This run uses the IHP SG13G2 PDK with a modified .lib file. The gates' delay, capacitance and power values were changed, so the results differ from those of the original IHP SG13G2. The other PDK files (.lef, .gds, wire RC) are unchanged.

==> config.mk <==
export PLATFORM = ihp-sg13g2
export DESIGN_NAME = alu_flag_unit
export DESIGN_NICKNAME = d
export VERILOG_FILES = /design/src/rtl/alu_flag_unit.sv
export SDC_FILE = /design/constraint.sdc
export NUM_CORES = 1
export LEC_CHECK = 0
export BUFFER_PORTS_ARGS = -buffer_cell sg13g2_buf_2
export CAP_MARGIN = 10
export CORE_MARGIN = 20
export CORE_UTILIZATION = 35
export DETAILED_ROUTE_END_ITERATION = 6
export LIB_FILES = /design/modified/sg13g2_stdcell_typ_1p20V_25C.lib
export SYNTH_ARGS = -nofsm -noshare
export SYNTH_HDL_FRONTEND = slang
export SYNTH_SLANG_ARGS = --single-unit
export TNS_END_PERCENT = 1
==> constraint.sdc <==
create_clock -name clk -period 3.8 [get_ports clk]
set_clock_uncertainty 0.2 [all_clocks]
set_input_delay 0.76 -clock clk [delete_from_list [all_inputs] [get_ports clk]]
set_output_delay 0.76 -clock clk [all_outputs]
set_load 0.02 [all_outputs]
==> src/rtl/alu_flag_unit.sv <==
// 6502-style ALU stage feeding the status register: one operation per start pulse,
// registered result plus next C/Z/N/V, with an extra cycle for BCD ADC/SBC adjust.
module alu_flag_unit #(
    parameter int WIDTH = 8,
    parameter int OP_W  = 4
) (
    input  logic             clk,
    input  logic             reset_n,
    input  logic             start,
    input  logic [OP_W-1:0]  op_sel,
    input  logic [WIDTH-1:0] operand_a,
    input  logic [WIDTH-1:0] operand_b,
    input  logic             decimal_in,
    input  logic             carry_cur,
    input  logic             zero_cur,
    input  logic             negative_cur,
    input  logic             overflow_cur,
    output logic             busy,
    output logic             done,
    output logic             flags_load,
    output logic [WIDTH-1:0] result,
    output logic             carry_out,
    output logic             zero_out,
    output logic             negative_out,
    output logic             overflow_out
);

    localparam int MSB = WIDTH - 1;

    localparam logic [OP_W-1:0] OP_ADC = OP_W'(0);
    localparam logic [OP_W-1:0] OP_SBC = OP_W'(1);
    localparam logic [OP_W-1:0] OP_AND = OP_W'(2);
    localparam logic [OP_W-1:0] OP_ORA = OP_W'(3);
    localparam logic [OP_W-1:0] OP_EOR = OP_W'(4);
    localparam logic [OP_W-1:0] OP_ASL = OP_W'(5);
    localparam logic [OP_W-1:0] OP_LSR = OP_W'(6);
    localparam logic [OP_W-1:0] OP_ROL = OP_W'(7);
    localparam logic [OP_W-1:0] OP_ROR = OP_W'(8);
    localparam logic [OP_W-1:0] OP_INC = OP_W'(9);
    localparam logic [OP_W-1:0] OP_DEC = OP_W'(10);
    localparam logic [OP_W-1:0] OP_CMP = OP_W'(11);
    localparam logic [OP_W-1:0] OP_BIT = OP_W'(12);

    typedef enum logic {IDLE, ADJUST} state_t;
    state_t state;

    logic [WIDTH-1:0] addend;
    logic [WIDTH:0]   sum_ext;
    logic [WIDTH:0]   cmp_diff;
    logic             nib_carry;
    logic             add_v;
    logic             bcd_start;
    logic [WIDTH-1:0] bin_result;
    logic             bin_c, bin_z, bin_n, bin_v, keep_zn;

    // Binary path: everything that completes at the start edge.
    always_comb begin
        // NOTE: every always_comb output gets a default first so no path leaves it unassigned (no latch).
        addend     = (op_sel == OP_SBC) ? ~operand_b : operand_b;
        sum_ext    = {1'b0, operand_a} + {1'b0, addend} + (WIDTH+1)'(carry_cur);
        // Carry into bit 4 recovered from the sum without a separate nibble adder.
        nib_carry  = sum_ext[4] ^ operand_a[4] ^ addend[4];
        add_v      = (operand_a[MSB] == addend[MSB]) && (sum_ext[MSB] != operand_a[MSB]);
        cmp_diff   = {1'b0, operand_a} - {1'b0, operand_b};
        bcd_start  = decimal_in && ((op_sel == OP_ADC) || (op_sel == OP_SBC));
        bin_result = operand_a;
        bin_c      = carry_cur;
        bin_v      = overflow_cur;
        keep_zn    = 1'b0;
        case (op_sel)
            OP_ADC, OP_SBC: begin
                bin_result = sum_ext[MSB:0];
                bin_c      = sum_ext[WIDTH];
                bin_v      = add_v;
            end
            OP_AND: bin_result = operand_a & operand_b;
            OP_ORA: bin_result = operand_a | operand_b;
            OP_EOR: bin_result = operand_a ^ operand_b;
            OP_ASL: begin
                bin_result = {operand_a[MSB-1:0], 1'b0};
                bin_c      = operand_a[MSB];
            end
            OP_LSR: begin
                bin_result = {1'b0, operand_a[MSB:1]};
                bin_c      = operand_a[0];
            end
            OP_ROL: begin
                bin_result = {operand_a[MSB-1:0], carry_cur};
                bin_c      = operand_a[MSB];
            end
            OP_ROR: begin
                bin_result = {carry_cur, operand_a[MSB:1]};
                bin_c      = operand_a[0];
            end
            OP_INC: bin_result = operand_a + WIDTH'(1);
            OP_DEC: bin_result = operand_a - WIDTH'(1);
            OP_CMP: begin
                bin_result = cmp_diff[MSB:0];
                bin_c      = ~cmp_diff[WIDTH];
            end
            OP_BIT: begin
                bin_result = operand_a & operand_b;
                bin_v      = operand_b[MSB-1];
            end
            default: keep_zn = 1'b1;
        endcase
        bin_z = keep_zn ? zero_cur : (bin_result == '0);
        bin_n = keep_zn ? negative_cur
                        : ((op_sel == OP_BIT) ? operand_b[MSB] : bin_result[MSB]);
    end

    // Operation state carried into the decimal-adjust cycle.
    logic [WIDTH:0]   bcd_sum;
    logic             bcd_hc;
    logic             bcd_sub;
    logic             bcd_v;

    logic [WIDTH+1:0] adc_adj;
    logic             adc_hi;
    logic [WIDTH-1:0] adc_res;
    logic [WIDTH-1:0] sbc_res;
    logic [WIDTH-1:0] adj_result;
    logic             adj_c;

    always_comb begin
        adc_adj = {1'b0, bcd_sum};
        if ((adc_adj[3:0] > 4'd9) || bcd_hc)
            adc_adj = adc_adj + (WIDTH+2)'(6);
        // High-part test is made after the low-nibble correction.
        adc_hi  = bcd_sum[WIDTH] || (adc_adj > (WIDTH+2)'('h9F));
        adc_res = adc_hi ? (adc_adj[MSB:0] + WIDTH'('h60)) : adc_adj[MSB:0];

        sbc_res = bcd_sum[MSB:0];
        if (!bcd_hc)
            sbc_res = sbc_res - WIDTH'(6);
        if (!bcd_sum[WIDTH])
            sbc_res = sbc_res - WIDTH'('h60);

        adj_result = bcd_sub ? sbc_res : adc_res;
        adj_c      = bcd_sub ? bcd_sum[WIDTH] : adc_hi;
    end

    // NOTE: sequential state uses non-blocking assignments only; all registers here are plain flops, so all take the async reset.
    always_ff @(posedge clk or negedge reset_n) begin
        if (!reset_n) begin
            state        <= IDLE;
            busy         <= 1'b0;
            done         <= 1'b0;
            flags_load   <= 1'b0;
            result       <= '0;
            carry_out    <= 1'b0;
            zero_out     <= 1'b0;
            negative_out <= 1'b0;
            overflow_out <= 1'b0;
            bcd_sum      <= '0;
            bcd_hc       <= 1'b0;
            bcd_sub      <= 1'b0;
            bcd_v        <= 1'b0;
        end else begin
            done       <= 1'b0;
            flags_load <= 1'b0;
            case (state)
                IDLE: begin
                    if (start) begin
                        if (bcd_start) begin
                            state   <= ADJUST;
                            busy    <= 1'b1;
                            bcd_sum <= sum_ext;
                            bcd_hc  <= nib_carry;
                            bcd_sub <= (op_sel == OP_SBC);
                            bcd_v   <= add_v;
                        end else begin
                            result       <= bin_result;
                            carry_out    <= bin_c;
                            zero_out     <= bin_z;
                            negative_out <= bin_n;
                            overflow_out <= bin_v;
                            done         <= 1'b1;
                            flags_load   <= 1'b1;
                        end
                    end
                end
                ADJUST: begin
                    state        <= IDLE;
                    busy         <= 1'b0;
                    result       <= adj_result;
                    carry_out    <= adj_c;
                    zero_out     <= (adj_result == '0);
                    negative_out <= adj_result[MSB];
                    overflow_out <= bcd_v;
                    done         <= 1'b1;
                    flags_load   <= 1'b1;
                end
                default: state <= IDLE;
            endcase
        end
    end

endmodule

==> ihp-sg13g2_excerpts/config.mk <==
# Some lines of ihp-sg13g2/config.mk
# The design's config.mk overrides what is set with ?=.
export DONT_USE_CELLS += \
sg13g2_lgcp_1 \
sg13g2_sighold \
sg13g2_slgcp_1 \
sg13g2_dfrbp_2
export IO_PLACER_V ?= Metal2
export IO_PLACER_H ?= Metal3
export MIN_ROUTING_LAYER    ?= Metal2
export MAX_ROUTING_LAYER    ?= Metal5
==> ihp-sg13g2_excerpts/tech.lef <==
# Some lines of ihp-sg13g2/lef/sg13g2_tech.lef
LAYER Metal2
  TYPE ROUTING ;
  DIRECTION VERTICAL ;
  PITCH 0.48 ;
  WIDTH 0.20 ;
END Metal2
LAYER Metal3
  TYPE ROUTING ;
  DIRECTION HORIZONTAL ;
  PITCH 0.42 ;
  WIDTH 0.20 ;
END Metal3
LAYER Metal4
  TYPE ROUTING ;
  DIRECTION VERTICAL ;
  PITCH 0.48 ;
  WIDTH 0.20 ;
END Metal4
LAYER Metal5
  TYPE ROUTING ;
  DIRECTION HORIZONTAL ;
  PITCH 0.42 ;
  WIDTH 0.20 ;
END Metal5
# Some lines of ihp-sg13g2/lef/sg13g2_stdcell.lef
SITE CoreSite
  CLASS CORE ;
  SIZE 0.48 BY 3.78 ;
END CoreSite
==> ihp-sg13g2_excerpts/setRC.tcl <==
# Some lines of ihp-sg13g2/setRC.tcl
# Resistance in kohm and capacitance in pF, per um of wire. Final timing uses extracted values instead.
set_layer_rc -layer Metal2 -resistance 2.53519E-03 -capacitance 1.69121E-04
set_layer_rc -layer Metal3 -resistance 1.54329E-03 -capacitance 1.82832E-04
set_layer_rc -layer Metal4 -resistance 6.31424E-04 -capacitance 1.66454E-04
set_layer_rc -layer Metal5 -resistance 6.84051E-04 -capacitance 8.57431E-05
set_wire_rc -signal -resistance 2.07259E-03 -capacitance 1.73072E-04
set_wire_rc -clock -resistance 2.48603E-03 -capacitance 1.44812E-04
==> ihp-sg13g2_excerpts/modified/cells.lib <==
/* modified .lib (not the original values) */
/* An excerpt, not the whole library; the values are the modified ones that the flow read. It holds,
   for a selection of cell families, the type with the most instances after synthesis of run 1. Some
   cells of the worst setup path after synthesis of run 1 are included. Delay tables are given for
   some arcs of that path, cut to the rows and columns near its slews and loads. Of an arc's
   conditions, only those that set its delay on the path are kept. The other tables are samples, cut
   to their first index points. Other cells, attributes and tables are omitted. */
/* /design/modified/sg13g2_stdcell_typ_1p20V_25C.lib (modified) */
library (sg13g2_stdcell_typ_1p20V_25C) {
  delay_model : table_lookup;
  capacitive_load_unit (1,pf);
  leakage_power_unit : "1pW";
  time_unit : "1ns";
  voltage_unit : "1V";
  nom_voltage : 1.2;
  power_lut_template (POWER_7x7ds1) {
    variable_1 : input_transition_time;
    variable_2 : total_output_net_capacitance;
  }
  lu_table_template (TIMING_DELAY_7x7ds1) {
    variable_1 : input_net_transition;
    variable_2 : total_output_net_capacitance;
  }
  power_lut_template (passive_POWER_7x1ds1) {
    variable_1 : input_transition_time;
  }
  cell (sg13g2_a21oi_1) {
    area : 9.072;
    cell_leakage_power : 145.386;
    pin (Y) {
      direction : "output";
      function : "!((A1*A2)+B1)";
      max_capacitance : 0.3;
    }
    pin (A1) {
      direction : "input";
      capacitance : 0.00358656;
    }
    pin (A2) {
      direction : "input";
      capacitance : 0.00362889;
    }
    pin (B1) {
      direction : "input";
      capacitance : 0.00342517;
    }
  }
  cell (sg13g2_a22oi_1) {
    area : 10.8486;
    pin (Y) {
      direction : "output";
      function : "!((A1*A2)+(B1*B2))";
      max_capacitance : 0.3;
      timing () {
        related_pin : "A1";
        timing_sense : negative_unate;
        timing_type : combinational;
        when : "(A2 * B1)";
        cell_fall (TIMING_DELAY_7x7ds1) {
          index_1 ("0.174, 0.3294, 0.6408");
          index_2 ("0.001, 0.0234, 0.039");
          values ( \
            "0.0974314, 0.22131, 0.289838", \
            "0.126416, 0.281605, 0.361187", \
            "0.16691, 0.372049, 0.471838" \
          );
        }
      }
    }
    pin (A1) {
      direction : "input";
      capacitance : 0.0036933;
    }
    pin (A2) {
      direction : "input";
      capacitance : 0.00368387;
    }
    pin (B1) {
      direction : "input";
      capacitance : 0.00361507;
    }
    pin (B2) {
      direction : "input";
      capacitance : 0.00358831;
    }
  }
  cell (sg13g2_and2_1) {
    area : 9.072;
    cell_leakage_power : 143.114;
    pin (X) {
      direction : "output";
      function : "(A*B)";
      max_capacitance : 0.3;
    }
    pin (A) {
      direction : "input";
      capacitance : 0.00211032;
    }
    pin (B) {
      direction : "input";
      capacitance : 0.00210498;
    }
  }
  cell (sg13g2_and4_1) {
    area : 14.5152;
    pin (X) {
      direction : "output";
      function : "(A*B*C*D)";
      max_capacitance : 0.3;
      timing () {
        related_pin : "B";
        timing_sense : positive_unate;
        timing_type : combinational;
        cell_rise (TIMING_DELAY_7x7ds1) {
          index_1 ("0.0186, 0.0966, 0.174");
          index_2 ("0.001, 0.0234, 0.039");
          values ( \
            "0.139065, 0.229769, 0.278782", \
            "0.17118, 0.262194, 0.311721", \
            "0.19681, 0.289417, 0.339146" \
          );
        }
      }
    }
    pin (A) {
      direction : "input";
      capacitance : 0.00196691;
    }
    pin (B) {
      direction : "input";
      capacitance : 0.00207151;
    }
    pin (C) {
      direction : "input";
      capacitance : 0.00206769;
    }
    pin (D) {
      direction : "input";
      capacitance : 0.00207429;
    }
  }
  cell (sg13g2_buf_1) {
    area : 7.2576;
    cell_leakage_power : 99.2853;
    pin (X) {
      direction : "output";
      function : "A";
      max_capacitance : 0.3;
    }
    pin (A) {
      direction : "input";
      capacitance : 0.00233129;
    }
  }
  cell (sg13g2_buf_8) {
    area : 23.5872;
    pin (X) {
      direction : "output";
      function : "A";
      max_capacitance : 2.4;
      timing () {
        related_pin : "A";
        timing_sense : positive_unate;
        timing_type : combinational;
        cell_fall (TIMING_DELAY_7x7ds1) {
          index_1 ("0.0186, 0.0966");
          index_2 ("0.001, 0.1872, 0.312");
          values ( \
            "0.0680841, 0.138871, 0.177446", \
            "0.108214, 0.180307, 0.218947" \
          );
        }
      }
    }
    pin (A) {
      direction : "input";
      capacitance : 0.00882275;
    }
  }
  cell (sg13g2_dfrbpq_1) {
    area : 48.9888;
    cell_leakage_power : 510.516;
    pin (Q) {
      direction : "output";
      function : "IQ";
      max_capacitance : 0.3;
      timing () {
        related_pin : "CLK";
        timing_sense : non_unate;
        timing_type : rising_edge;
        cell_rise (TIMING_DELAY_7x7ds1) {
          index_1 ("0.0186, 0.0966");
          index_2 ("0.001, 0.0234, 0.039");
          values ( \
            "0.143807, 0.203832, 0.243682", \
            "0.178372, 0.238926, 0.278883" \
          );
        }
      }
    }
    pin (CLK) {
      direction : "input";
      capacitance : 0.00307434;
      internal_power () {
        rise_power (passive_POWER_7x1ds1) {
          index_1 ("0.0186, 0.0966");
          values ( \
            "0.00773276, 0.00746235" \
          );
        }
      }
    }
    pin (D) {
      direction : "input";
      capacitance : 0.00157578;
    }
    pin (RESET_B) {
      direction : "input";
      capacitance : 0.00564619;
    }
    ff (IQ,IQN) {
      clear : "RESET_B'";
      clocked_on : "CLK";
      next_state : "D";
    }
  }
  cell (sg13g2_inv_1) {
    area : 5.4432;
    cell_leakage_power : 73.0837;
    pin (Y) {
      direction : "output";
      function : "!(A)";
      max_capacitance : 0.3;
      timing () {
        related_pin : "A";
        timing_sense : negative_unate;
        timing_type : combinational;
        cell_rise (TIMING_DELAY_7x7ds1) {
          index_1 ("0.0186, 0.0966, 0.174");
          index_2 ("0.001, 0.0234");
          values ( \
            "0.0228268, 0.0942356", \
            "0.0442151, 0.141391", \
            "0.0548998, 0.178743" \
          );
        }
      }
    }
    pin (A) {
      direction : "input";
      capacitance : 0.00349829;
    }
  }
  cell (sg13g2_mux2_1) {
    area : 18.144;
    cell_leakage_power : 280.826;
    pin (X) {
      direction : "output";
      function : "(!S*A0)+(S*A1)";
      max_capacitance : 0.3;
      timing () {
        related_pin : "S";
        timing_sense : negative_unate;
        timing_type : combinational;
        when : "(A0 * !A1)";
        cell_fall (TIMING_DELAY_7x7ds1) {
          index_1 ("0.0966, 0.174");
          index_2 ("0.001, 0.0234");
          values ( \
            "0.257988, 0.356995", \
            "0.289899, 0.38873" \
          );
        }
      }
    }
    pin (A0) {
      direction : "input";
      capacitance : 0.00266933;
    }
    pin (A1) {
      direction : "input";
      capacitance : 0.00276923;
    }
    pin (S) {
      direction : "input";
      capacitance : 0.0048483;
    }
  }
  cell (sg13g2_nand2_1) {
    area : 7.2576;
    cell_leakage_power : 48.7474;
    pin (Y) {
      direction : "output";
      function : "!(A*B)";
      max_capacitance : 0.3;
      timing () {
        related_pin : "A";
        timing_sense : negative_unate;
        timing_type : combinational;
        cell_rise (TIMING_DELAY_7x7ds1) {
          index_1 ("0.0186, 0.0966, 0.174");
          index_2 ("0.001, 0.0234");
          values ( \
            "0.0224908, 0.0859917", \
            "0.0432685, 0.128218", \
            "0.0536375, 0.161675" \
          );
        }
      }
    }
    pin (A) {
      direction : "input";
      capacitance : 0.00242418;
    }
    pin (B) {
      direction : "input";
      capacitance : 0.00250162;
    }
  }
  cell (sg13g2_nor2_1) {
    area : 7.2576;
    cell_leakage_power : 48.0956;
    pin (Y) {
      direction : "output";
      function : "!(A+B)";
      max_capacitance : 0.3;
    }
    pin (A) {
      direction : "input";
      capacitance : 0.00261498;
    }
    pin (B) {
      direction : "input";
      capacitance : 0.00251039;
    }
  }
  cell (sg13g2_nor4_2) {
    area : 21.7728;
    pin (Y) {
      direction : "output";
      function : "!(A+B+C+D)";
      max_capacitance : 0.6;
      timing () {
        related_pin : "B";
        timing_sense : negative_unate;
        timing_type : combinational;
        cell_rise (TIMING_DELAY_7x7ds1) {
          index_1 ("0.0186, 0.0966");
          index_2 ("0.001, 0.0468, 0.078");
          values ( \
            "0.134067, 0.480323, 0.712811", \
            "0.166033, 0.513964, 0.746917" \
          );
        }
      }
    }
    pin (A) {
      direction : "input";
      capacitance : 0.00495264;
    }
    pin (B) {
      direction : "input";
      capacitance : 0.00491676;
    }
    pin (C) {
      direction : "input";
      capacitance : 0.00487797;
    }
    pin (D) {
      direction : "input";
      capacitance : 0.00475921;
    }
  }
  cell (sg13g2_o21ai_1) {
    area : 9.072;
    cell_leakage_power : 113.976;
    pin (Y) {
      direction : "output";
      function : "!((A1+A2)*B1)";
      max_capacitance : 0.3;
      timing () {
        related_pin : "A2";
        timing_sense : negative_unate;
        timing_type : combinational;
        cell_rise (TIMING_DELAY_7x7ds1) {
          index_1 ("0.0186, 0.0966");
          index_2 ("0.001, 0.0234");
          values ( \
            "0.0619928, 0.229346", \
            "0.0931712, 0.267112" \
          );
        }
      }
      internal_power () {
        related_pin : "B1";
        rise_power (POWER_7x7ds1) {
          index_1 ("0.0186, 0.0966, 0.174");
          index_2 ("0.001, 0.0234, 0.039");
          values ( \
            "0.00126008, 0.0016422, 0.00163653", \
            "0.00114597, 0.00146658, 0.00149558", \
            "0.00125629, 0.00135895, 0.00146041" \
          );
        }
      }
    }
    pin (A1) {
      direction : "input";
      capacitance : 0.00350641;
    }
    pin (A2) {
      direction : "input";
      capacitance : 0.00347422;
    }
    pin (B1) {
      direction : "input";
      capacitance : 0.00333802;
    }
  }
  cell (sg13g2_or2_1) {
    area : 9.072;
    cell_leakage_power : 94.2139;
    pin (X) {
      direction : "output";
      function : "(A+B)";
      max_capacitance : 0.3;
    }
    pin (A) {
      direction : "input";
      capacitance : 0.00278969;
    }
    pin (B) {
      direction : "input";
      capacitance : 0.00259575;
    }
  }
  cell (sg13g2_or3_2) {
    area : 14.5152;
    pin (X) {
      direction : "output";
      function : "(A+B+C)";
      max_capacitance : 0.6;
      timing () {
        related_pin : "A";
        timing_sense : positive_unate;
        timing_type : combinational;
        cell_fall (TIMING_DELAY_7x7ds1) {
          index_1 ("0.0186, 0.0966");
          index_2 ("0.001, 0.0468, 0.078");
          values ( \
            "0.213898, 0.330016, 0.382392", \
            "0.24881, 0.365684, 0.41806" \
          );
        }
      }
    }
    pin (A) {
      direction : "input";
      capacitance : 0.00292183;
    }
    pin (B) {
      direction : "input";
      capacitance : 0.00284934;
    }
    pin (C) {
      direction : "input";
      capacitance : 0.00270828;
    }
  }
  cell (sg13g2_xnor2_1) {
    area : 14.5152;
    cell_leakage_power : 118.808;
    pin (Y) {
      direction : "output";
      function : "!(A^B)";
      max_capacitance : 0.3;
      timing () {
        related_pin : "A";
        timing_sense : non_unate;
        timing_type : combinational;
        cell_rise (TIMING_DELAY_7x7ds1) {
          index_1 ("0.0186, 0.0966");
          index_2 ("0.001, 0.0234");
          values ( \
            "0.0663632, 0.227426", \
            "0.0999641, 0.266671" \
          );
        }
      }
      internal_power () {
        related_pin : "B";
        rise_power (POWER_7x7ds1) {
          index_1 ("0.0186, 0.0966");
          index_2 ("0.001, 0.0234, 0.039");
          values ( \
            "0.00676146, 0.00673336, 0.00657996", \
            "0.00647485, 0.00660885, 0.00657629" \
          );
        }
      }
    }
    pin (A) {
      direction : "input";
      capacitance : 0.0047223;
    }
    pin (B) {
      direction : "input";
      capacitance : 0.00427418;
    }
  }
}
The following results are with the modified .lib, not the original.
### Yosys cells after proc, flatten, opt, wreduce, memory -nomap -nowiden

Index checks and enable logic that the tools add are counted.

| operators by class | value |
|---|---|
| multipliers | 0 |
| divide/modulo/power cells | 0 |
| eq/ne operators | 17 |
| reductions and logical operators | 16 |
| order comparisons | 2 |
| muxes and demuxes | 37 |
| bitwise gates (word level) | 8 |
| shifts and indexed selects | 0 |
| add/sub/neg operators | 9 |

Operator list:

| operator | number |
|---|---|
| $pmux 8 s11 | 1 |
| $mux 8 | 7 |
| $eq 4x4->1 const B | 5 |
| $mux 1 | 18 |
| $eq 4x3->1 const B | 4 |
| $logic_not 8->1 | 2 |
| $pmux 1 s2 | 8 |
| $pmux 8 s2 | 1 |
| $reduce_or 13->1 | 1 |
| $add 9x3->10 const B | 1 |
| $gt 10x8->1 const B | 1 |
| $mux 10 | 1 |
| $add 8x8->9 | 1 |
| $add 9x1->9 | 1 |
| $sub 8x8->9 | 1 |
| $add 8x1->8 const B | 1 |
| $add 8x7->8 const B | 1 |
| $and 8x8->8 | 1 |
| $eq 4x2->1 const B | 2 |
| $not 8->8 | 1 |
| $or 8x8->8 | 1 |
| $reduce_or 2->1 | 4 |
| $sub 8x1->8 const B | 1 |
| $sub 8x3->8 const B | 1 |
| 15 further kinds | 23 |

| storage, ports and cells | value |
|---|---|
| word-level logic and storage cells | 101 |
| RAM bits | 0 |
| memories | 0 |
| bits of input ports | 28 |
| bits in read-only memories | 0 |
| output and inout port bits | 15 |
| bits in registers | 27 |
| bits in latches | 0 |

### Longest topological paths before layout

Gate-level depths: netlist of run 1.

| logic depth | value |
|---|---|
| word-level depth | 10 |
| gate-level depth with buffers | 13 |
| gate-level depth less buffers | 10 |

### Worst setup path after synthesis of run 1

OpenSTA, ideal clock, no wires.

| path | value |
|---|---|
| kind | in2reg |
| start point | input port op_sel[1] |
| end point | register bcd_v |
| path slack | 0.820 ns |
| cell stages on the path | 11 |
| data arrival time | 2.663 ns |
| buffers on the path | 2 |
| cell sequence | buf_8 > or3_2 > buf_8 > o21ai_1 > and4_1 > nor4_1 > nor4_2 > a22oi_1 > nor3_2 > mux2_1 > mux2_1 |

| on the way | value |
|---|---|
| cells in the longest elaborated chain, start to end | 6 |

RTL lines:

| what | RTL line | text |
|---|---|---|
| start, declared | 10 | `input logic [OP_W-1:0] op_sel,` |
| $eq 4x1->1 | 59, 65 |  |
| $mux 8 | 59 | `addend = (op_sel == OP_SBC) ? ~operand_b : operand_b;` |
| $add 8x8->9 | 60 | `sum_ext = {1'b0, operand_a} + {1'b0, addend} + (WIDTH+1)'(carry_cur);` |
| $add 9x1->9 | 60 |  |
| $ne 1x1->1 | 63 | `add_v = (operand_a[MSB] == addend[MSB]) && (sum_ext[MSB] != operand_a[MSB]);` |
| $logic_and 1x1->1 | 63 |  |
| end signal, assigned | 171 | `bcd_v <= add_v;` |
| end, declared | 116 | `logic bcd_v;` |

Several ways; a longest one is shown, not always the timed one.
A chain may end at the register's enable or synchronous reset.

### Worst setup path after layout of run 1

| path | value |
|---|---|
| start point | input port op_sel[3] |
| end point | register negative_out |

| on the way | value |
|---|---|
| cells in the longest elaborated chain, start to end | 10 |

RTL lines:

| what | RTL line | text |
|---|---|---|
| $eq 4x1->1 | 59, 65, 70 |  |
| $mux 8 | 59 |  |
| $add 8x8->9 | 60 |  |
| $add 9x1->9 | 60 |  |
| $pmux 8 s11 | 70 | `case (op_sel)` |
| $mux 1 | 109 | `: ((op_sel == OP_BIT) ? operand_b[MSB] : bin_result[MSB]);` |
| $mux 1 | 108 | `bin_n = keep_zn ? negative_cur` |
| $mux 1 | 165 | `if (bcd_start) begin` |
| $mux 1 | 164 | `if (start) begin` |
| $pmux 1 s2 | 162 | `case (state)` |
| end signal, assigned | 176 | `negative_out <= bin_n;` |
| end signal, assigned | 189 | `negative_out <= adj_result[MSB];` |
| end, declared | 24 | `output logic negative_out,` |

Several ways; a longest one is shown, not always the timed one. The select of a mux whose other input is x is not followed.

### Use of the excerpt's cells after synthesis of run 1

Cells by type:

| cell | number | total area (µm²) |
|---|---|---|
| o21ai_1 | 83 | 753.0 |
| nand2_1 | 62 | 450.0 |
| buf_1 | 61 | 442.7 |
| nor2_1 | 60 | 435.5 |
| a21oi_1 | 50 | 453.6 |
| xnor2_1 | 33 | 479.0 |
| a22oi_1 | 30 | 325.5 |
| inv_1 | 30 | 163.3 |
| dfrbpq_1 | 27 | 1,322.7 |
| and2_1 | 15 | 136.1 |
| mux2_1 | 10 | 181.4 |
| or2_1 | 10 | 90.7 |
| buf_8 | 3 | 70.8 |
| and4_1 | 3 | 43.5 |
| nor4_2 | 1 | 21.8 |
| or3_2 | 1 | 14.5 |
| types not in the excerpt (16) | 181 | 2,026.7 |
| all cells | 660 | 7,410.7 |

### Worst setup path after synthesis of run 1, arc by arc

OpenSTA, ideal clock, no wires.

| start of the path | value |
|---|---|
| kind | in2reg |
| input arrival | 0.7600 ns |

Arc by arc:

| cell | timing arc | edge in and out | input transition (ns) | load capacitance (pF) | arc delay (ns) |
|---|---|---|---|---|---|
| buf_8 | A -> X | fall -> fall | 0.0000 | 0.0195 | 0.0655 |
| or3_2 | A -> X | fall -> fall | 0.0241 | 0.0166 | 0.2560 |
| buf_8 | A -> X | fall -> fall | 0.0798 | 0.0288 | 0.1103 |
| o21ai_1 | A2 -> Y | fall -> rise | 0.0306 | 0.0046 | 0.0934 |
| and4_1 | B -> X | rise -> rise | 0.0925 | 0.0076 | 0.1965 |
| nor4_1 | C -> Y | rise -> fall | 0.0622 | 0.0077 | 0.0810 |
| nor4_2 | B -> Y | fall -> rise | 0.0851 | 0.0187 | 0.2960 |
| a22oi_1 | A1 -> Y | rise -> fall | 0.2764 | 0.0078 | 0.1602 |
| nor3_2 | B -> Y | fall -> rise | 0.1151 | 0.0096 | 0.1672 |
| mux2_1 | S -> X | rise -> fall | 0.1372 | 0.0063 | 0.2981 |
| mux2_1 | A1 -> X | fall -> fall | 0.0676 | 0.0016 | 0.1783 |

| at the end point | value |
|---|---|
| data arrival time | 2.6626 ns |
| data required time | 3.4822 ns |
| path slack | 0.8196 ns |

The following results are with the modified .lib, not the original.
==> results.sh, run 1 <==
export IMPL_worstSetupStartpointType="input pin"
export IMPL_dpl_hpwl_mm=16.37
export IMPL_clockBufferDepth=2
export IMPL_clock_latency_ns=0.16
export IMPL_syn_num_nets=688
export IMPL_overflow=0
export IMPL_worstMarginPinSlew_ns=0.6234
export IMPL_synth_ff_type="dfrbpq_1"
export IMPL_fillers=1375
export IMPL_endpoint_kind="flip-flop"
export IMPL_crit_top_cell="buf_2"
export IMPL_crit_chain="buf_2 -> buf_1 -> nor3_2 -> buf_2 -> nand3b_1 -> nand3_1 -> nor4_1 -> nor4_2 -> a22oi_1 -> or3_1 -> xnor2_1 -> a221oi_1 -> o21ai_1"
export IMPL_synth_common_cells="o21ai_1 (83), nand2_1 (62), buf_1 (61), nor2_1 (60), a21oi_1 (50)"
export IMPL_setup_tns_final_ns=0
export IMPL_ys_warn_count=1
export IMPL_firstDrtPassIters=4
export IMPL_rsz0062_at_grt="false"
export IMPL_path_clk_slew_ns=0.03
export IMPL_power_leakage_nw=822.4
export IMPL_crit_path_max_fanout=8
export IMPL_irDropWorstVdd_mv=2.555
export IMPL_slew_violations=0
export IMPL_hold_path_class="reg -> reg"
export IMPL_critPathArrivalTime_ns=3.14
export IMPL_drt_iter0_markers=305
export IMPL_pin_count=43
export IMPL_grt_pass1_vias=4752
export IMPL_syn_instance_count=660
export IMPL_port_buffers=42
export IMPL_core_um2=20270
export IMPL_viasPerCell=7.132
export IMPL_ctsResizeCount=0
export IMPL_areaGrowthSynthToFinish_pct=5.483
export IMPL_die_x_um=185.5
export IMPL_syn_area_um2=7412
export IMPL_ys_ff_latch=27
export IMPL_layout_min_cycle_time_ns=3.299
export IMPL_slew_headroom_pct=75.14
export IMPL_num_rows=37
export IMPL_vias=5007
export IMPL_synth_avg_cell_area_um2=11.23
export IMPL_gp_congestion=0.5045
export IMPL_finalSetupViolCount=0
export IMPL_cts_setup_buffers=0
export IMPL_status="finished, final reports clean"
export IMPL_cts_htree_levels=2
export IMPL_fp_dieArea_um2=34420
export IMPL_wl_mm=19.65
export IMPL_num_tap_cells=0
export IMPL_diodes=0
export IMPL_worst_setup_path_type="in -> reg"
export IMPL_cts_hold_fix_buffers=0
export IMPL_netlist_area_leader_share_pct=17.85
export IMPL_cts_sinks=27
export IMPL_cts_tree="built"
export IMPL_initial_core_util_pct=36.56
export IMPL_drive_gt1_share_pct=7.550
export IMPL_final_hold_violation_count=0
export IMPL_seq_area_frac_synth_pct=17.85
export IMPL_die_h_um=185.5
export IMPL_placed_cell_area_um2=7695
export IMPL_root_buffer="buf_8"
export IMPL_fin_nets=731
export IMPL_synth_cell_types=32
export IMPL_antenna_found_initial=0
export IMPL_grt_max_degree=9
export IMPL_drv_fanout=0
export IMPL_cap_violations=0
export IMPL_synth_area_leaders="dfrbpq_1 (18%), o21ai_1 (10%), xnor2_1 (6.5%)"
export IMPL_required_ns=3.64
export IMPL_grt_first_pass_wirelength_mm=30.19
export IMPL_avgRoutedWirePerCell_um=27.99
export IMPL_yosysMostFrequentCell="o21ai_1"
export IMPL_cp_slowest_cell="nor3_2"
export IMPL_max_freq_mhz=303.1
export IMPL_finalCritPeriodShare_pct=86.81
export IMPL_p_per_area_nw_per_um2=110.7
export IMPL_drc=0
export IMPL_ant_nets=0
export IMPL_cp_slowest_stage_delay_ns=0.37
export IMPL_cts_buffers=5
export IMPL_fin_area_um2=7818
export IMPL_grt_usage_pct=7.443
export IMPL_synth_largest_area_cell="dfrbpq_1"
## power by group
group	switching (mW)	total [mW]	internal, mW
clock	0.0679	0.120	0.0510
combinational	0.276	0.392	0.116
sequential	0.0352	0.354	0.319
total	0.379	0.865	0.486
## per-layer routing
metal	vias to the layer above	routed length [um]	GRT usage [%]
Metal5	-	1	0
Metal4	2	1267	0
Metal3	253	8994	12.05
Metal2	2295	9385	18.42
Metal1	2457	-	-
## worst max-delay path: cells and delay by family
family                    cells  cell delay (ns)
AOI/OAI and AO/OA             3             0.45
xor gates and xnor gates      1             0.16
buffers and inverters         3             0.46
and+or+nand+nor               6             1.30
## placed cells by master (no fill, tap or decap)
cell type | Yosys | final
a21o_1 | 14 | 14
a21oi_1 | 50 | 50
a221oi_1 | 25 | 25
a22oi_1 | 30 | 30
and2_1 | 15 | 15
and3_1 | 4 | 4
and4_1 | 3 | 3
buf_1 | 61 | 58
buf_2 | 0 | 43
buf_8 | 3 | 5
dfrbpq_1 | 27 | 27
inv_1 | 30 | 31
mux2_1 | 10 | 10
nand2_1 | 62 | 62
nand2b_1 | 12 | 12
nand3_1 | 33 | 33
nand3b_1 | 9 | 9
nand4_1 | 13 | 13
nor2_1 | 60 | 60
nor2_2 | 1 | 1
nor2b_1 | 14 | 14
nor3_1 | 22 | 22
nor3_2 | 2 | 2
nor4_1 | 14 | 14
nor4_2 | 1 | 1
o21ai_1 | 83 | 83
or2_1 | 10 | 10
or3_1 | 7 | 7
or3_2 | 1 | 1
or4_1 | 3 | 3
xnor2_1 | 33 | 33
xor2_1 | 7 | 7
## final timing paths
check / start / end / slack [ns] / depth (start not counted)
hold / removal: bcd_v / overflow_out / 0.08 / 2
max in group asynchronous: reset_n / bcd_sum[8] / 2.43 / 2
min in group asynchronous: reset_n / bcd_sub / 0.62 / 1
setup reg to reg: bcd_sum[1] / zero_out / 1.39 / 11
hold reg to reg: bcd_v / overflow_out / 0.08 / 2
setup / recovery: op_sel[3] / negative_out / 0.50 / 13
## cell families after synthesis
kind of cell / share of synthesized area [%]
AND/OR/NAND/NOR: 34.57
AO/OA/AOI/OAI: 27.97
buffers and inverters: 9.328
XOR/XNOR: 7.835
flip-flops: 17.85
multiplexers: 2.448
## per-stage QoR
| step | power, mW | utilization (%) | hold WS, ns | setup WS [ns] | cells |
|---|---|---|---|---|---|
| 6_report | 0.8652 | 38.56 | 0.07943 | 0.5013 | 702 |
| 5_1_grt | 0.9276 | 38.56 | 0.1091 | 0.3367 | 702 |
| 4_1_cts | 0.8618 | 38.56 | 0.08212 | 0.5441 | 702 |
| 3_5_place_dp | 0.7412 | 37.95 | 0.07383 | 0.3748 | 696 |
| 3_3_place_gp | 0.7289 | 37.95 | 0.07197 | 0.5102 | 696 |
| 2_1_floorplan | 0.6233 | - | 0.05266 | 0.8196 | 660 |
## sequential cells by signal, indices dropped and copies added (netlist names)
name          count
bcd_sum           9
result            8
bcd_hc            1
bcd_sub           1
bcd_v             1
busy              1
carry_out         1
flags_load        1
negative_out      1
overflow_out      1
state             1
zero_out          1
## cell type report
cell class,count,area (um2),share of cell area [%]
clock buffers,5,117.9,1.508
multi-input cells,538,5398,69.04
flip-flops and latches,27,1323,16.92
inverters,30,163.3,2.089
clock inverters,1,5.443,0.06962
repair buffers,101,811.0,10.37
Power figures use the tool's default switching activity.
==> inputs of run 2 (changes only) <==
--- a/config.mk
+++ b/config.mk
@@ -7,3 +7,2 @@
 export LEC_CHECK = 0
-export BUFFER_PORTS_ARGS = -buffer_cell sg13g2_buf_2
 export CAP_MARGIN = 10
@@ -12,2 +11,3 @@
 export DETAILED_ROUTE_END_ITERATION = 6
+export DONT_BUFFER_PORTS = 1
 export LIB_FILES = /design/modified/sg13g2_stdcell_typ_1p20V_25C.lib
==> constraint.sdc (replaced) <==
create_clock -name clk -period 3.8 [get_ports clk]
set_clock_uncertainty 0.2 [all_clocks]
set_input_delay 0.38 -clock clk [delete_from_list [all_inputs] [get_ports clk]]
set_output_delay 0.38 -clock clk [all_outputs]
set_load 0.02 [all_outputs]
The following results are with the modified .lib, not the original.
==> run 2 against run 1 <==
Wire length down 0.75%. Critical endpoint is now zero_out. Sequential cell count unchanged. Total power down 5.2%. Sequential share of layout area up 1.6 points. Register-to-register slack about the same. Sequential power up 4%. Via count down 4.2%. Final cell count down 12%. Highest routed layer unchanged. Combinational power down 17%. Largest power group is now sequential cells.
==> results.sh, run 2 (synthesis gave the netlist of run 1 again) <==
export IMPL_seqPwrFrac_pct=45.0
export IMPL_status="finished, final reports clean"
export IMPL_die_h_um=185.5
export IMPL_power_leakage_nw=865.5
export IMPL_reg2reg_slack_ns=1.39
export IMPL_layout_area_seq_um2=1323
export IMPL_fin_area_um2=7152
export IMPL_clock_latency_ns=0.16
export IMPL_slew_violations=0
export IMPL_largest_reg_flops=9
export IMPL_p_per_area_nw_per_um2=114.7
export IMPL_ant_nets=0
export IMPL_rsz0062_at_grt="false"
export IMPL_gp_congestion=0.4842
export IMPL_path_clk_slew_ns=0.03
export IMPL_final_hold_violation_count=0
export IMPL_irDropWorstVdd_mv=2.687
export IMPL_cts_tree="built"
export IMPL_layout_min_cycle_time_ns=2.775
export IMPL_drt_iter0_markers=363
export IMPL_worstSetupStartpointType="input pin"
export IMPL_antenna_found_initial=0
export IMPL_clkPwrFrac_pct=15.5
export IMPL_regMostFlops="bcd_sum"
export IMPL_root_buffer="buf_8"
export IMPL_overflow=0
export IMPL_critPathArrivalTime_ns=2.63
export IMPL_grt_max_degree=41
export IMPL_core_um2=20270
export IMPL_viasPerCell=7.726
export IMPL_required_ns=3.65
export IMPL_worstMarginPinSlew_ns=0.5804
export IMPL_num_rows=37
export IMPL_diodes=0
export IMPL_cts_hold_fix_buffers=0
export IMPL_setup_tns_final_ns=0
export IMPL_p_sw_mw=0.3460
export IMPL_port_buffers=0
export IMPL_dpl_hpwl_mm=15.28
export IMPL_avgRoutedWirePerCell_um=31.40
export IMPL_placed_cell_area_um2=7029
export IMPL_fp_dieArea_um2=34420
export IMPL_ctsResizeCount=0
export IMPL_switching_share_pct=42.19
export IMPL_power_mw=0.8201
export IMPL_drc=0
export IMPL_firstDrtPassIters=5
export IMPL_hold_path_class="reg -> reg"
export IMPL_cts_setup_buffers=0
export IMPL_grt_pass1_vias=4486
export IMPL_fillers=1374
export IMPL_num_tap_cells=0
export IMPL_cts_buffers=5
export IMPL_clockBufferDepth=2
export IMPL_cts_htree_levels=2
export IMPL_areaGrowthSynthToFinish_pct=-3.501
export IMPL_wl_mm=19.50
export IMPL_dp_worst_setup_slack_ns=0.9226
export IMPL_reg_top3="bcd_sum x9, result x8"
export IMPL_p_int_mw=0.4732
export IMPL_slew_headroom_pct=76.85
export IMPL_mostFrequentLayoutCell="o21ai_1"
export IMPL_drv_fanout=0
export IMPL_worst_setup_path_type="in -> reg"
export IMPL_pin_count=43
export IMPL_initial_core_util_pct=36.56
export IMPL_fin_nets=650
export IMPL_layout_setup_ws_ns=1.025
export IMPL_drive_gt1_share_pct=1.610
export IMPL_die_x_um=185.5
export IMPL_max_freq_mhz=360.4
export IMPL_crit_path_max_fanout=25
export IMPL_grt_first_pass_wirelength_mm=29.89
export IMPL_endpoint_kind="flip-flop"
export IMPL_vias=4798
export IMPL_grt_usage_pct=7.489
export IMPL_finalSetupViolCount=0
export IMPL_p_comb_share_pct=39.5
export IMPL_cap_violations=0
export IMPL_layout_common_cells="o21ai_1 (83), nand2_1 (62), nor2_1 (60)"
export IMPL_whs_ns=0.08046
export IMPL_multiInputGateArea_um2=5398
export IMPL_cts_sinks=27
export IMPL_finalCritPeriodShare_pct=73.01
## run 2: cell count changes in the layout (fill, tap and decap cells not counted), sizes merged
cell,change
buf,-81
## run 2: final cells by class
cell class / count / share of cell area [%]
Clock inverter: 1 / 0.07610
Timing Repair Buffer: 20 / 2.029
Clock buffer: 5 / 1.649
Inverter: 30 / 2.283
Sequential cell: 27 / 18.49
Multi-Input combinational cell: 538 / 75.47
## run 2: power by group through the flow
stage | clock (mW) | sequential (mW) | combinational [mW]
after detailed placement | 0 | 0.374 | 0.316
after floorplan | 0 | 0.350 | 0.273
after global placement | 0 | 0.372 | 0.306
after CTS | 0.131 | 0.371 | 0.317
after global routing | 0.141 | 0.376 | 0.360
final | 0.127 | 0.369 | 0.324
## run 2: worst max-delay path: stages
cell and delay [ns]:
or3_2 0.27, buf_1 0.19, nor2_2 0.25, a221oi_1 0.17, nor4_1 0.34, nor4_2 0.22, a21o_1 0.15, nand4_1 0.05
nand4_1 0.18, nor4_1 0.26, a21o_1 0.15
## run 2: stage by stage
step	util (%)	cells
after floorplan	-	660
after global placement	34.67	615
after detailed placement	34.67	615
after CTS	35.28	621
after global routing	35.28	621
final	35.28	621
## run 2: worst paths after layout
| path | from | to | cells past startpoint |
|---|---|---|---|
| max | op_sel[1] | zero_out | 11 |
| min | bcd_v | overflow_out | 2 |
| max reg2reg | bcd_sum[1] | zero_out | 11 |
| min reg2reg | bcd_v | overflow_out | 2 |
| max in group asynchronous | reset_n | bcd_sum[1] | 0 |
| min in group asynchronous | reset_n | result[3] | 0 |
## run 2: metal layers
| metal | wire [um] | vias to the layer above | track usage [%] | share of wire (%) |
|---|---|---|---|---|
| Metal5 | 20 | - | 0 | 0.10 |
| Metal3 | 8873 | 285 | 11.94 | 45 |
| Metal2 | 9285 | 2224 | 18.66 | 48 |
| Metal1 | - | 2286 | - | - |
| Metal4 | 1323 | 3 | 0.1185 | 6.8 |
==> inputs of run 3 (changes only) <==
clock period = 2.4 ns   (was 3.8 ns; I/O delays follow)
The following results are with the modified .lib, not the original.
==> run 3 against run 2 <==
The flow now finishes with violations (negative setup slack). Critical endpoint unchanged. Combinational power is 66% higher. Final cell count is 8.4% higher. Register-to-register slack worse by 1.3 ns. Largest cell class unchanged. Utilization is 2.2 points higher. Sequential power is 60% higher. Clock-buffer cell count stayed put. Sequential share of layout area is 1.1 points lower. Critical path type unchanged. Highest routed layer unchanged. Critical path depth is 2 higher.
==> results.sh, run 3 (synthesis gave the netlist of run 1 again) <==
export IMPL_worst_setup_path_type="in -> reg"
export IMPL_hold_path_class="in -> reg"
export IMPL_drt_iter0_markers=396
export IMPL_fin_area_um2=7602
export IMPL_clock_latency_ns=0.16
export IMPL_vias=4975
export IMPL_drc=0
export IMPL_whs_ns=0.07541
export IMPL_crit_chain="nor3_2 -> buf_1 -> nand4_1 -> and4_1 -> nor4_2 -> nor4_2 -> buf_2 -> buf_1 -> a21o_1 -> nand4_1 -> nand4_1 -> nor4_2 -> a21o_1"
export IMPL_cts_sinks=27
export IMPL_grt_first_pass_wirelength_mm=30.23
export IMPL_dp_worst_setup_slack_ns=-0.07136
export IMPL_port_buffers=0
export IMPL_drv_fanout=0
export IMPL_layout_setup_ws_ns=-0.02746
export IMPL_mostFrequentLayoutCell="o21ai_1"
export IMPL_overflow=0
export IMPL_final_hold_violation_count=0
export IMPL_areaGrowthSynthToFinish_pct=2.570
export IMPL_endpoint_kind="flip-flop"
export IMPL_r2r_start="bcd_sum[3]"
export IMPL_layout_min_cycle_time_ns=2.427
export IMPL_placed_cell_area_um2=7365
export IMPL_grt_max_degree=41
export IMPL_critPathArrivalTime_ns=2.28
export IMPL_reg2reg_to="zero_out"
export IMPL_multiInputGateArea_um2=5445
export IMPL_avgRoutedWirePerCell_um=29.84
export IMPL_switching_share_pct=42.63
export IMPL_die_x_um=185.5
export IMPL_reg2reg_slack_ns=0.10
export IMPL_max_freq_mhz=412.0
export IMPL_violations="negative setup slack"
export IMPL_slew_violations=0
export IMPL_reg_top3="bcd_sum x9, result x8"
export IMPL_fin_util_pct=37.50
export IMPL_clockBufferDepth=2
export IMPL_hold_depth=2
export IMPL_power_mw=1.329
export IMPL_finalCritPeriodShare_pct=101.1
export IMPL_gp_congestion=0.4878
export IMPL_slew_headroom_pct=73.70
export IMPL_die_h_um=185.5
export IMPL_regMostFlops="bcd_sum"
export IMPL_viasPerCell=7.392
export IMPL_wl_mm=20.08
export IMPL_core_um2=20270
export IMPL_status="finished with violations"
export IMPL_p_comb_share_pct=40.6
export IMPL_path_clk_slew_ns=0.03
export IMPL_cp_slowest_cell="nor4_2"
export IMPL_min_to="bcd_sum[7]"
export IMPL_cts_htree_levels=2
export IMPL_layout_area_seq_um2=1323
export IMPL_cap_violations=0
export IMPL_drive_gt1_share_pct=2.823
export IMPL_initial_core_util_pct=36.56
export IMPL_cts_buffers=5
export IMPL_grt_pass1_vias=4592
export IMPL_antenna_found_initial=0
export IMPL_num_rows=37
export IMPL_dpl_hpwl_mm=15.58
export IMPL_num_tap_cells=0
export IMPL_irDropWorstVdd_mv=4.936
export IMPL_p_per_area_nw_per_um2=174.8
export IMPL_ant_nets=0
export IMPL_hp_start="decimal_in"
export IMPL_required_ns=2.26
export IMPL_p_int_mw=0.7615
export IMPL_clkPwrFrac_pct=15.0
export IMPL_worstSetupStartpointType="input pin"
export IMPL_finalSetupViolCount=1
export IMPL_firstDrtPassIters=4
export IMPL_fp_dieArea_um2=34420
export IMPL_cp_slowest_stage_delay_ns=0.27
export IMPL_wl_metal2_mm=9.662
export IMPL_cts_tree="built"
export IMPL_root_buffer="buf_8"
export IMPL_largest_reg_flops=9
export IMPL_layout_common_cells="o21ai_1 (83), buf_1 (66), nand2_1 (62)"
export IMPL_wl_metal4_mm=1.305
export IMPL_pin_count=43
export IMPL_fillers=1377
export IMPL_r2r_cells=11
export IMPL_p_sw_mw=0.5665
export IMPL_seqPwrFrac_pct=44.4
export IMPL_power_leakage_nw=834.4
export IMPL_grt_usage_pct=7.573
export IMPL_wl_metal3_mm=9.097
export IMPL_diodes=0
export IMPL_worstMarginPinSlew_ns=0.6593
export IMPL_fin_nets=702
export IMPL_crit_path_max_fanout=25
run 3: cell types whose count changed in the layout (fill, tap and decap cells not counted), sizes merged:
cell	previous run	this run
buf	25	75
dlygate4sd3	0	2
run 3: layout make-up:
type	instances	area share (%)
Clock buffer	5	1.551
Clock inverter	1	0.07160
Inverter	30	2.148
Multi-Input combinational cell	538	71.62
Sequential cell	27	17.40
Timing Repair Buffer	72	7.208
run 3: critical path: cells and delay by family:
family	cells	cell delay (ns)
buf+inv	3	0.38
simple gates	8	1.38
compound gates	2	0.27
run 3: repair_timing:
item,4_1_cts,5_1_grt
hold endpoints to repair,18,0
gates resized for setup,0,4
setup endpoints to repair,0,3
hold buffers,2,0
setup buffers,0,3
run 3: worst max-delay path by stage:
stage	start	endpoint	cells past startpoint
after floorplan	op_sel[1]	bcd_v	11
after global placement	op_sel[1]	negative_out	10
after detailed placement	op_sel[3]	zero_out	12
after CTS	op_sel[3]	zero_out	12
after global routing	op_sel[1]	zero_out	13
final	op_sel[1]	zero_out	13
run 3: through the flow:
| stage | instances | TNS, ns |
|---|---|---|
| 2_1_floorplan | 660 | -0.07855 |
| 3_3_place_gp | 659 | -0.03477 |
| 3_5_place_dp | 659 | -0.1534 |
| 4_1_cts | 667 | 0 |
| 5_1_grt | 673 | -0.09090 |
| 6_report | 673 | -0.02746 |
run 3: power groups by stage:
| stage | clock (mW) | combinational, mW | sequential [mW] |
|---|---|---|---|
| 6_report | 0.199 | 0.539 | 0.590 |
| 5_1_grt | 0.225 | 0.601 | 0.602 |
| 4_1_cts | 0.205 | 0.520 | 0.592 |
| 3_5_place_dp | 0 | 0.510 | 0.596 |
| 3_3_place_gp | 0 | 0.490 | 0.595 |
| 2_1_floorplan | 0 | 0.433 | 0.555 |
run 3: metal layers:
| metal | global-route usage, % | share of wire (%) |
|---|---|---|
| Metal2 | 18.70 | 48 |
| Metal4 | 0.1975 | 6.5 |
| Metal3 | 12.14 | 45 |
| Metal5 | 0 | 0.085 |
